### src/rtl/alu_cmd_initiator.sv
// Command-side initiator for the 8-bit ALU: queues requests, issues them one at a
// time to the ALU, waits the fixed ALU latency and returns tagged, flagged responses.
module alu_cmd_initiator #(
  parameter int DATA_W     = 8,
  parameter int CTRL_W     = 3,
  parameter int TAG_W      = 4,
  parameter int ALU_LAT    = 1,
  parameter int FIFO_DEPTH = 4
) (
  input  logic              clk_in,
  input  logic              rst_n_in,
  input  logic              req_valid_in,
  output logic              req_ready_out,
  input  logic [DATA_W-1:0] req_a_in,
  input  logic [DATA_W-1:0] req_b_in,
  input  logic [CTRL_W-1:0] req_op_in,
  input  logic [TAG_W-1:0]  req_tag_in,
  output logic [DATA_W-1:0] alu_a_out,
  output logic [DATA_W-1:0] alu_b_out,
  output logic [CTRL_W-1:0] alu_ctrl_out,
  input  logic [DATA_W-1:0] alu_result_in,
  output logic              rsp_valid_out,
  input  logic              rsp_ready_in,
  output logic [DATA_W-1:0] rsp_result_out,
  output logic [TAG_W-1:0]  rsp_tag_out,
  output logic [3:0]        rsp_flags_out,
  output logic              busy_out,
  output logic [1:0]        dbg_state_out
);

  // Both ports use valid/ready: a transfer happens at a rising edge where valid and
  // ready are both high; a raised valid and its payload hold until that edge.

  localparam int PTR_W = (FIFO_DEPTH > 1) ? $clog2(FIFO_DEPTH) : 1;
  localparam int CNT_W = PTR_W + 1;
  localparam int ENT_W = 2 * DATA_W + CTRL_W + TAG_W;
  localparam logic [3:0] LAT_LOAD = 4'(ALU_LAT - 1);

  typedef enum logic [1:0] {
    S_IDLE = 2'd0,
    S_WAIT = 2'd1,
    S_RESP = 2'd2
  } state_t;

  state_t             state;
  logic [3:0]         cnt;
  logic [ENT_W-1:0]   mem [FIFO_DEPTH];
  logic [PTR_W-1:0]   wr_ptr;
  logic [PTR_W-1:0]   rd_ptr;
  logic [CNT_W-1:0]   count;
  logic [DATA_W-1:0]  head_a;
  logic [DATA_W-1:0]  head_b;
  logic [CTRL_W-1:0]  head_op;
  logic [TAG_W-1:0]   head_tag;
  logic               head_legal;
  logic               push;
  logic               pop;

  assign {head_a, head_b, head_op, head_tag} = mem[rd_ptr];
  assign head_legal    = (head_op != '0) && (head_op != '1);
  assign req_ready_out = (count != CNT_W'(FIFO_DEPTH));
  assign push          = req_valid_in && req_ready_out;
  // The next op is taken from IDLE, or on the very edge the current response is accepted.
  assign pop           = (count != '0) &&
                         ((state == S_IDLE) || ((state == S_RESP) && rsp_ready_in));
  assign busy_out      = (state != S_IDLE) || (count != '0);
  assign dbg_state_out = state;

  function automatic logic [3:0] legal_flags(input logic [DATA_W-1:0] r);
    return {1'b0, ^r, r[DATA_W-1], (r == '0)};
  endfunction

  // Storage carries no reset; occupancy is tracked by count alone.
  always_ff @(posedge clk_in) begin
    if (push) mem[wr_ptr] <= {req_a_in, req_b_in, req_op_in, req_tag_in};
  end

  always_ff @(posedge clk_in or negedge rst_n_in) begin
    if (!rst_n_in) begin
      state          <= S_IDLE;
      cnt            <= '0;
      wr_ptr         <= '0;
      rd_ptr         <= '0;
      count          <= '0;
      alu_a_out      <= '0;
      alu_b_out      <= '0;
      alu_ctrl_out   <= '0;
      rsp_valid_out  <= 1'b0;
      rsp_result_out <= '0;
      rsp_tag_out    <= '0;
      rsp_flags_out  <= '0;
    end else begin
      if (push) wr_ptr <= wr_ptr + PTR_W'(1);
      if (pop)  rd_ptr <= rd_ptr + PTR_W'(1);
      if (push && !pop)      count <= count + CNT_W'(1);
      else if (!push && pop) count <= count - CNT_W'(1);

      case (state)
        S_IDLE: ;
        S_WAIT: begin
          if (cnt != '0) begin
            cnt <= cnt - 4'd1;
          end else begin
            rsp_result_out <= alu_result_in;
            rsp_flags_out  <= legal_flags(alu_result_in);
            rsp_valid_out  <= 1'b1;
            state          <= S_RESP;
          end
        end
        S_RESP: begin
          if (rsp_ready_in) begin
            rsp_valid_out <= 1'b0;
            state         <= S_IDLE;
          end
        end
        default: state <= S_IDLE;
      endcase

      // Issue overrides the case above so a popped op starts on the same edge.
      if (pop) begin
        rsp_tag_out <= head_tag;
        if (head_legal) begin
          alu_a_out     <= head_a;
          alu_b_out     <= head_b;
          alu_ctrl_out  <= head_op;
          cnt           <= LAT_LOAD;
          rsp_valid_out <= 1'b0;
          state         <= S_WAIT;
        end else begin
          rsp_result_out <= '0;
          rsp_flags_out  <= 4'b1000;
          rsp_valid_out  <= 1'b1;
          state          <= S_RESP;
        end
      end
    end
  end

endmodule

### config.mk
export PLATFORM = ihp-sg13g2
export DESIGN_NAME = alu_cmd_initiator
export DESIGN_NICKNAME = d
export VERILOG_FILES = /design/src/rtl/alu_cmd_initiator.sv
export SDC_FILE = /design/constraint.sdc
export NUM_CORES = 1
export LEC_CHECK = 0
export ABC_AREA = 0
export BUFFER_PORTS_ARGS = -buffer_cell sg13g2_buf_2
export CORE_MARGIN = 18
export CORE_UTILIZATION = 52
export DETAILED_ROUTE_END_ITERATION = 10
export PLACE_DENSITY = 0.76
export SYNTH_ARGS = -nofsm -noshare
export SYNTH_HDL_FRONTEND = slang
export SYNTH_SLANG_ARGS = --single-unit
### constraint.sdc
create_clock -name clk_in -period 1.1 [get_ports clk_in]
set_input_delay 0.055 -clock clk_in [delete_from_list [all_inputs] [get_ports clk_in]]
set_output_delay 0.055 -clock clk_in [all_outputs]
set_load 0.01 [all_outputs]
==> results of run 1 <==
-- cells in the mapped netlist, types with 2 or more instances --
master    instances  area, um^2
nand2_1          28       203.2
a21oi_1          14       127.0
dfrbpq_1        141        6907
and2_1            7       63.50
nor3_1            3       27.22
buf_2            12       108.9
mux2_1          115        2087
mux4_1           23       876.4
buf_8             9       212.3
or2_1             3       27.22
nor4_1            2       21.77
inv_1             3       16.33
buf_4             3       43.55
or3_1             3       38.10
xnor2_1          13       188.7
nand3_1           7       63.50
o21ai_1           9       81.65
a21o_1            2       25.40
and3_1            2       25.40
nor2_1            9       65.32
nand2b_1          5       45.36
buf_1             5       36.29
xor2_1            2       29.03
nor2b_1           2       18.14
-- kinds of logic after synthesis --
group / after synthesis / share of synthesized area, %
compound gates: 28 / 2.401
xor+xnor: 15 / 1.908
buf+inv: 32 / 3.658
flops: 141 / 60.54
mux: 138 / 25.97
other cells: 1 / 0.06361
simple gates: 73 / 5.455
-- report_power, final --
part / internal, uW / switching (uW) / total (uW)
registers: 10500 / 1080 / 11600
logic: 4990 / 2980 / 7960
clock network: 4340 / 1880 / 6220
total: 19800 / 5930 / 25800
-- per-layer routing --
| metal | share of wire (%) | vias up |
|---|---|---|
| Metal1 | - | 2219 |
| Metal2 | 55 | 2065 |
| Metal3 | 41 | 133 |
| Metal4 | 4.1 | 3 |
| Metal5 | 0.027 | - |
-- worst min path at each step --
| stage | from | to | slack (ns) | depth (start not counted) |
|---|---|---|---|---|
| floorplan | rst_n_in | alu_a_out[0]$_DFFE_PN0P_ | 0.15 | 0 |
| global placement | alu_result_in[3] | rsp_result_out[3]$_DFF_PN0_ | 0.24 | 3 |
| detailed placement | rst_n_in | rsp_result_out[3]$_DFF_PN0_ | 0.25 | 1 |
| CTS | req_valid_in | wr_ptr[0]$_DFFE_PN0P_ | 0.01 | 5 |
| global route | req_valid_in | count[2]$_DFFE_PN0P_ | 0.06 | 4 |
| finish | req_valid_in | count[2]$_DFFE_PN0P_ | 0.06 | 4 |
-- sequential cells by signal, indices dropped and copies added, names as in the netlist --
name            cells
mem                92
alu_a_out           8
alu_b_out           8
rsp_result_out      8
cnt                 4
rsp_flags_out       4
rsp_tag_out         4
alu_ctrl_out        3
count               3
dbg_state_out       2
rd_ptr              2
wr_ptr              2
rsp_valid_out       1
-- repair_timing --
action,CTS,global route
setup endpoints to repair,114,131
hold endpoints to repair,104,0
hold buffers,32,0
gates resized for setup,29,31
setup buffers,11,10
pin swaps,5,10
-- through the flow --
step / setup slack [ns] / hold slack (ns)
after floorplan: -0.1330 / 0.1520
final: -0.1887 / 0.06040
after global routing: -0.2295 / 0.05836
after detailed placement: -0.2054 / 0.2460
after CTS: -0.1238 / 0.01480
after global placement: -0.1849 / 0.2449
-- cells in the final DEF, fill, tap and decap left out, drive strengths merged, types with 10 or more instances in the layout --
master / n
mux4: 23
nor2: 10
mux2: 115
nand2: 28
inv: 16
dfrbpq: 141
buf: 211
tiehi: 92
a21oi: 15
dlygate4sd3: 32
xnor2: 13
-- layout make-up --
type | instances | area share [%]
repair buffers | 194 | 15.69
multi-input cells | 254 | 26.21
flip-flops and latches | 141 | 43.79
clock buffers | 49 | 9.523
tie cells | 92 | 4.227
inverters | 3 | 0.1034
clock inverters | 13 | 0.4480
-- worst max-delay path, cell delays in order (launching register included) --
cell      delay [ns]
dfrbpq_2        0.24
mux4_1          0.28
or3_1           0.17
nand3_1         0.05
buf_4           0.11
buf_16          0.08
buf_16          0.07
mux2_1          0.16
==> impl_metrics.py, run 1 <==
metrics = {
    "drt": {
        "wl_per_cell_um": 30.23,
        "drt_pre_antenna_iters": 5,
        "num_vias": 4420,
        "drcViolationCount": 0,
        "ant_nets": 0,
        "metal2_length_um": 12480,
        "routed_wl_um": 22550,
        "drt_iter0_drc": 247,
        "wl_metal3_um": 9137,
        "wl_metal4_um": 931,
        "vias_per_cell": 5.925,
    },
    "yosys": {
        "synthCells": 428,
        "synth_area_per_cell_um2": 26.66,
        "synth_seq_cells": 141,
        "seq_area_frac_synth_pct": 60.54,
        "synth_cell_types": 30,
        "ys_warn_count": 1,
        "synthesis.area_um2": 11410,
        "ys_dominant_reg_cell": "dfrbpq_1",
    },
    "critical_path": {
        "startpoint": "rd_ptr[0]$_DFFE_PN0P_",
        "endpoint_kind": "flip-flop",
        "cp-endpoint": "alu_b_out[1]$_DFFE_PN0P_",
        "worstSetupPathType": "reg -> reg",
        "arrival_ns": 1.53,
        "r2r-start": "rd_ptr[0]$_DFFE_PN0P_",
        "worstPathMaxFanout": 8,
        "r2r_end": "alu_b_out[1]$_DFFE_PN0P_",
        "r2r_setup_slack_ns": -0.19,
        "worst-r2r-cell-count": 7,
        "required_ns": 1.34,
        "crit_path_start_kind": "flip-flop",
    },
    "clock_tree": {
        "clock_sinks": 141,
        "cts_made_buffers": 49,
        "cts_tree": "done",
        "clk_pin_slew_ns": 0.03,
        "cts_buffer_depth": 3,
        "htree_levels": 5,
        "root_buffer": "buf_8",
        "insertion_delay_ns": 0.37,
    },
    "placement": {
        "hpwlAfterDp_um": 14390,
        "gp_congestion": 0.4818,
        "detailed_place.area_um2": 13110,
        "dp.cells": 635,
        "port_buffers": 74,
    },
    "global_routing": {
        "overflow": 0,
        "use_metal2_pct": 22.55,
        "grt_start_max_net_pins": 17,
        "metal3_usage_pct": 13.34,
        "grt_pass1_wl_um": 33670,
        "grt_usage_pct": 8.740,
        "grt.busiest_layer": "Metal2",
        "antenna_found_initial": 0,
        "grt_util_metal4_pct": 0.1192,
        "grt_pass1_vias": 4714,
    },
    "final_layout": {
        "finalCoreUtilization_pct": 74.38,
        "diodes": 0,
        "fin_area_um2": 15790,
        "layout-drive-gt1-share_pct": 25.20,
        "regArea_um2": 6916,
        "fin_nets": 770,
        "fill_cells": 768,
        "fin_cells": 746,
        "syn_to_final_growth_pct": 38.44,
        "multiInputGateArea_um2": 4140,
    },
    "hold_path": {
        "hold_class": "in -> reg",
    },
    "timing": {
        "drv_fanout": 1,
        "setup_slack_ns": -0.1887,
        "tightest_slew_ns": 0.2885,
        "finalMaxSlewViolations": 0,
        "rsz0062_at_grt": "true",
        "clock_skew_ns": 0.01398,
        "slew_headroom_pct": 88.50,
        "tns_ns": -4.211,
        "period_share_pct": 117.2,
        "fin_crit_ns": 1.289,
        "hold_viol_final": 0,
        "setup_viol": 52,
        "fmax_ghz": 0.7760,
    },
    "power": {
        "p_per_area_nw_per_um2": 1631,
        "worst_ir_drop_vdd_mv": 14.18,
        "p_leak_uw": 0.5067,
        "power_uw": 25770,
    },
    "floorplanning": {
        "tap_cells": 0,
        "die_w_um": 184.1,
        "num_rows": 38,
        "start_util_pct": 53.73,
        "dieArea_um2": 33900,
        "ioPinCount": 75,
        "die_h_um": 184.1,
        "core_um2": 21240,
    },
    "flow_run": {
        "maxCapViolCount": 0,
    },
    "run_status": {
        "violations": "max-fanout violations, negative setup slack",
        "outcome": "finished, violations left",
    },
}
Power figures use the tool's default switching activity.
==> run 2, diff against run 1 <==
SETUP_SLACK_MARGIN = 0.1   (was not set)
==> impl_metrics.py, run 2 (synthesis results as in run 1) <==
metrics = {
    "run_status": {
        "outcome": "finished, violations left",
        "violations": "max-fanout violations, negative setup slack",
    },
    "critical_path": {
        "endpoint_kind": "flip-flop",
        "worstPathMaxFanout": 6,
        "crit_chain": "mux4_1 -> or3_1 -> nand3_1 -> buf_4 -> buf_16 -> buf_1 -> mux2_1",
        "required_ns": 1.35,
        "worstSetupPathType": "reg -> reg",
        "max_stage_delay_ns": 0.29,
        "r2r-start": "rd_ptr[0]$_DFFE_PN0P_",
        "crit_buf_inv": 3,
        "crit_family": "multiplexers",
        "startpoint": "rd_ptr[0]$_DFFE_PN0P_",
        "crit_slowest_cell": "mux4_1",
        "crit_path_start_kind": "flip-flop",
        "arrival_ns": 1.61,
    },
    "clock_tree": {
        "root_buffer": "buf_8",
        "cts_tree": "done",
        "htree_levels": 5,
        "cts_made_buffers": 49,
        "clock_sinks": 141,
        "insertion_delay_ns": 0.37,
        "clk_pin_slew_ns": 0.03,
        "cts_buffer_depth": 3,
    },
    "timing": {
        "finalMaxSlewViolations": 0,
        "tightest_slew_ns": 0.3075,
        "clock_skew_ns": 0.009573,
        "rsz0062_at_grt": "true",
        "tns_ns": -11.93,
        "slew_headroom_pct": 87.74,
        "hold_viol_final": 0,
        "fmax_ghz": 0.7328,
        "setup_slack_ns": -0.2647,
        "setup_viol": 123,
        "drv_fanout": 1,
        "fin_crit_ns": 1.365,
        "period_share_pct": 124.1,
    },
    "hold_path": {
        "hold_class": "in -> reg",
        "worstHoldStart": "req_valid_in",
    },
    "global_routing": {
        "antenna_found_initial": 0,
        "grt_start_max_net_pins": 17,
        "grt_usage_pct": 9.013,
        "grt_pass1_wl_um": 34430,
        "grt_pass1_vias": 4755,
        "overflow": 0,
    },
    "power": {
        "p_per_area_nw_per_um2": 1663,
        "p_leak_uw": 0.4960,
        "p_int_uw": 20870,
        "pwr-share-comb_pct": 34.5,
        "pwr-share-seq_pct": 42.6,
        "power_uw": 27180,
        "clkPwrFrac_pct": 23.0,
        "net-switching-power_uw": 6313,
        "worst_ir_drop_vdd_mv": 11.60,
        "switching_share_pct": 23.23,
    },
    "drt": {
        "drt_iter0_drc": 228,
        "wl_per_cell_um": 30.54,
        "routed_wl_um": 23640,
        "drt_pre_antenna_iters": 4,
        "vias_per_cell": 5.831,
        "drcViolationCount": 0,
        "ant_nets": 0,
        "num_vias": 4513,
    },
    "floorplanning": {
        "die_w_um": 184.1,
        "die_h_um": 184.1,
        "dieArea_um2": 33900,
        "ioPinCount": 75,
        "tap_cells": 0,
        "num_rows": 38,
        "start_util_pct": 53.73,
        "core_um2": 21240,
    },
    "final_layout": {
        "fin_area_um2": 16340,
        "final_common_cell": "dfrbpq_1",
        "syn_to_final_growth_pct": 43.24,
        "layout-drive-gt1-share_pct": 28.68,
        "largest_reg_flops": 92,
        "fill_cells": 674,
        "diodes": 0,
        "final_cell_mix": "dfrbpq_1 (136), mux2_1 (115), buf_2 (99)",
        "top_register": "mem",
        "fin_nets": 798,
    },
    "placement": {
        "gp_congestion": 0.4955,
        "detailed_place.area_um2": 13130,
        "port_buffers": 74,
        "hpwlAfterDp_um": 14180,
    },
    "flow_run": {
        "maxCapViolCount": 0,
    },
}
[run 2: cell count changes in the layout (fill, tap and decap cells not counted), sizes merged]
| cell | before | now |
|---|---|---|
| buf | 211 | 239 |
[run 2: path summary, 6_finish.rpt]
check / end / slack [ns] / cells after the start
max in group asynchronous: rsp_flags_out[3]$_DFF_PN0_ / 0.38 / 4
worst max register to register: alu_b_out[3]$_DFFE_PN0P_ / -0.26 / 7
worst min-delay path: count[2]$_DFFE_PN0P_ / 0.04 / 4
min in group asynchronous: wr_ptr[0]$_DFFE_PN0P_ / 0.32 / 2
worst min register to register: cnt[3]$_DFF_PN0_ / 0.29 / 1
worst max-delay path: alu_b_out[3]$_DFFE_PN0P_ / -0.26 / 7
[run 2: what timing repair did]
action	in CTS	in global routing
hold buffers	32	0
pin swaps	14	17
setup buffers	25	14
hold endpoints to repair	104	0
setup endpoints to repair	125	139
gates resized for setup	79	32
[run 2: worst register-to-register path: stages (launching register included)]
cell	delay, ns
dfrbpq_2	0.25
mux4_1	0.29
or3_1	0.17
nand3_1	0.07
buf_4	0.13
buf_16	0.09
buf_1	0.09
mux2_1	0.17
[run 2: layer usage]
metal	global-route usage, %	wire length, um	vias up
Metal1	-	-	2266
Metal2	23.78	13500	2151
Metal3	13.40	9447	96
Metal4	0.05297	686	0
Metal5	0	0	-
[run 2: power groups by stage]
stage / logic (uW) / registers, uW / clock network, uW
6_report: 9370 / 11600 / 6240
5_1_grt: 9940 / 11700 / 6550
4_1_cts: 8460 / 11500 / 6230
3_5_place_dp: 6980 / 11500 / 0
3_3_place_gp: 6750 / 11400 / 0
2_1_floorplan: 5280 / 11200 / 0
[run 2: layout make-up]
class / count / area (um^2) / area share [%]
Clock inverter: 13 / 70.76 / 0.4330
Sequential cell: 141 / 6916 / 42.32
Inverter: 3 / 16.33 / 0.09992
Clock buffer: 49 / 1504 / 9.204
Multi-Input combinational cell: 254 / 4195 / 25.67
Timing Repair Buffer: 222 / 2972 / 18.19
Tie cell: 92 / 667.7 / 4.086
[run 2: per-stage QoR]
stage	hold WS (ns)	setup WS, ns	instances	util, %
CTS	0.01138	-0.1429	760	75.55
detailed placement	0.2462	-0.2493	641	61.85
global route	0.01079	-0.3088	774	76.96
floorplan	0.1520	-0.1330	519	-
finish	0.03977	-0.2647	774	76.96
global placement	0.2440	-0.2044	641	61.85
==> run 3, diff against run 2 <==
CORE_MARGIN = 24   (was 18)
HOLD_SLACK_MARGIN = 0.15   (was not set)
==> impl_metrics.py, run 3 (synthesis results as in run 1) <==
metrics = {
    "floorplanning": {
        "start_util_pct": 53.73,
        "core_um2": 21240,
        "ioPinCount": 75,
        "die_w_um": 196.1,
        "dieArea_um2": 38460,
        "tap_cells": 0,
        "die_h_um": 196.1,
        "num_rows": 38,
    },
    "flow_run": {
        "maxCapViolCount": 0,
    },
    "placement": {
        "hpwlAfterDp_um": 14590,
        "detailed_place.area_um2": 13270,
        "gp_congestion": 0.5382,
        "port_buffers": 74,
        "dp.cells": 642,
    },
    "power": {
        "net-switching-power_uw": 5872,
        "p_int_uw": 20240,
        "p_per_area_nw_per_um2": 1622,
        "worst_ir_drop_vdd_mv": 48.86,
        "switching_share_pct": 22.49,
        "pwr-share-seq_pct": 44.0,
        "clkPwrFrac_pct": 23.7,
        "pwr-share-comb_pct": 32.4,
        "p_leak_uw": 0.4954,
    },
    "critical_path": {
        "worstPathMaxFanout": 4,
        "required_ns": 1.34,
        "worstSetupPathType": "reg -> reg",
        "endpoint_kind": "flip-flop",
        "crit_path_start_kind": "flip-flop",
        "r2r_end": "alu_b_out[2]$_DFFE_PN0P_",
        "crit_top_cell": "nand3_1",
        "crit_chain": "mux4_1 -> buf_1 -> nand3_1 -> nand3_1 -> buf_2 -> buf_8 -> mux2_1",
        "crit_slowest_cell": "mux4_1",
        "r2r_setup_slack_ns": -0.12,
        "arrival_ns": 1.46,
        "worst-r2r-cell-count": 7,
        "r2r-start": "rd_ptr[0]$_DFFE_PN0P_",
        "max_stage_delay_ns": 0.26,
    },
    "final_layout": {
        "regArea_um2": 6915,
        "fin_area_um2": 16090,
        "multiInputGateArea_um2": 4191,
        "final_common_cell": "dfrbpq_1",
        "fin_cells": 763,
        "fill_cells": 752,
        "final_cell_mix": "dfrbpq_1 (137), mux2_1 (115), tiehi (92)",
        "fin_nets": 787,
        "syn_to_final_growth_pct": 41.05,
        "largest_reg_flops": 92,
        "top_register": "mem",
        "layout-drive-gt1-share_pct": 27.00,
        "diodes": 0,
    },
    "drt": {
        "ant_nets": 0,
        "vias_per_cell": 5.560,
        "routed_wl_um": 21730,
        "num_vias": 4242,
        "drt_iter0_drc": 174,
        "drcViolationCount": 0,
        "wl_per_cell_um": 28.47,
        "drt_pre_antenna_iters": 4,
    },
    "clock_tree": {
        "root_buffer": "buf_8",
        "cts_tree": "done",
        "clk_pin_slew_ns": 0.02,
        "insertion_delay_ns": 0.37,
        "clock_sinks": 141,
        "cts_made_buffers": 49,
        "hold_buffers": 33,
        "cts_buffer_depth": 3,
        "htree_levels": 5,
    },
    "timing": {
        "rsz0062_at_grt": "true",
        "tns_ns": -2.892,
        "slew_headroom_pct": 90.39,
        "fmax_ghz": 0.8197,
        "period_share_pct": 110.9,
        "clock_skew_ns": 0.007942,
        "setup_viol": 76,
        "fin_crit_ns": 1.220,
        "finalMaxSlewViolations": 0,
        "tightest_slew_ns": 0.2410,
        "setup_slack_ns": -0.1200,
        "hold_viol_final": 0,
        "drv_fanout": 1,
    },
    "global_routing": {
        "antenna_found_initial": 0,
        "grt_start_max_net_pins": 17,
        "overflow": 0,
        "grt_usage_pct": 7.618,
        "grt_pass1_vias": 4769,
        "grt_pass1_wl_um": 33700,
    },
    "hold_path": {
        "hold_class": "in -> reg",
        "whs_path_depth": 4,
        "worstHoldStart": "rsp_ready_in",
        "holdPathEnd": "dbg_state_out[1]$_DFFE_PN0P_",
    },
    "run_status": {
        "violations": "max-fanout violations, negative setup slack",
        "outcome": "finished, violations left",
    },
}
-- run 3: cell count changes in the layout (fill, tap and decap cells not counted), sizes merged --
cell         previous run  this run
buf                   239       227
dlygate4sd3            32        33
-- run 3: critical path, delay by kind of cell (launching register included) --
family	cells	cell delay, ns
buf+inv	3	0.31
flops	1	0.23
simple gates	2	0.17
mux	2	0.40
-- run 3: final cells by class --
type | count | area share [%]
Sequential cell | 141 | 42.97
Multi-Input combinational cell | 254 | 26.05
Timing Repair Buffer | 211 | 16.95
Clock buffer | 49 | 9.347
Tie cell | 92 | 4.149
Clock inverter | 13 | 0.4397
Inverter | 3 | 0.1015
-- run 3: how the worst max path moves through the flow --
| stage | start | endpoint | slack [ns] | depth (start not counted) |
|---|---|---|---|---|
| after floorplan | rd_ptr[0]$_DFFE_PN0P_ | alu_a_out[2]$_DFFE_PN0P_ | -0.13 | 8 |
| after global placement | rd_ptr[0]$_DFFE_PN0P_ | alu_a_out[0]$_DFFE_PN0P_ | -0.18 | 4 |
| after detailed placement | rd_ptr[0]$_DFFE_PN0P_ | alu_a_out[2]$_DFFE_PN0P_ | -0.22 | 4 |
| after CTS | rd_ptr[0]$_DFFE_PN0P_ | alu_b_out[2]$_DFFE_PN0P_ | -0.13 | 7 |
| after global routing | rd_ptr[0]$_DFFE_PN0P_ | alu_b_out[2]$_DFFE_PN0P_ | -0.19 | 7 |
| final | rd_ptr[0]$_DFFE_PN0P_ | alu_b_out[2]$_DFFE_PN0P_ | -0.12 | 7 |
-- run 3: routing by layer --
metal   wire length, um  global-route usage, %  vias up  share of wire, %
Metal3             9001                  11.46       72                41
Metal1                -                      -     2242                 -
Metal2            12340                  19.78     1928                57
Metal5                0                      0        -                 0
Metal4              382                 0.1599        0               1.8
-- run 3: per-stage QoR --
stage | hold slack (ns) | worst slack [ns] | util, % | total power [uW]
finish | 0.04594 | -0.1200 | 75.78 | 26110
global route | 0.03864 | -0.1892 | 75.78 | 27210
CTS | 0.04188 | -0.1266 | 74.91 | 25790
detailed placement | 0.2480 | -0.2236 | 62.47 | 18670
global placement | 0.2459 | -0.1839 | 62.47 | 18370
floorplan | 0.1520 | -0.1330 | - | 16520
-- run 3: repair_timing --
| action | CTS | global route |
|---|---|---|
| pin swaps | 11 | 6 |
| gates resized for setup | 61 | 18 |
| endpoints found under the hold margin | 124 | 1 |
| setup buffers | 18 | 8 |
| gates cloned | 0 | 0 |
| setup endpoints to repair | 133 | 140 |
-- run 3: power by group through the flow --
stage | clock [uW] | combinational [uW] | sequential, uW
after global placement | 0 | 6960 | 11400
final | 6180 | 8450 | 11500
after CTS | 6230 | 8090 | 11500
after detailed placement | 0 | 7180 | 11500
after floorplan | 0 | 5280 | 11200
after global routing | 6500 | 9040 | 11700
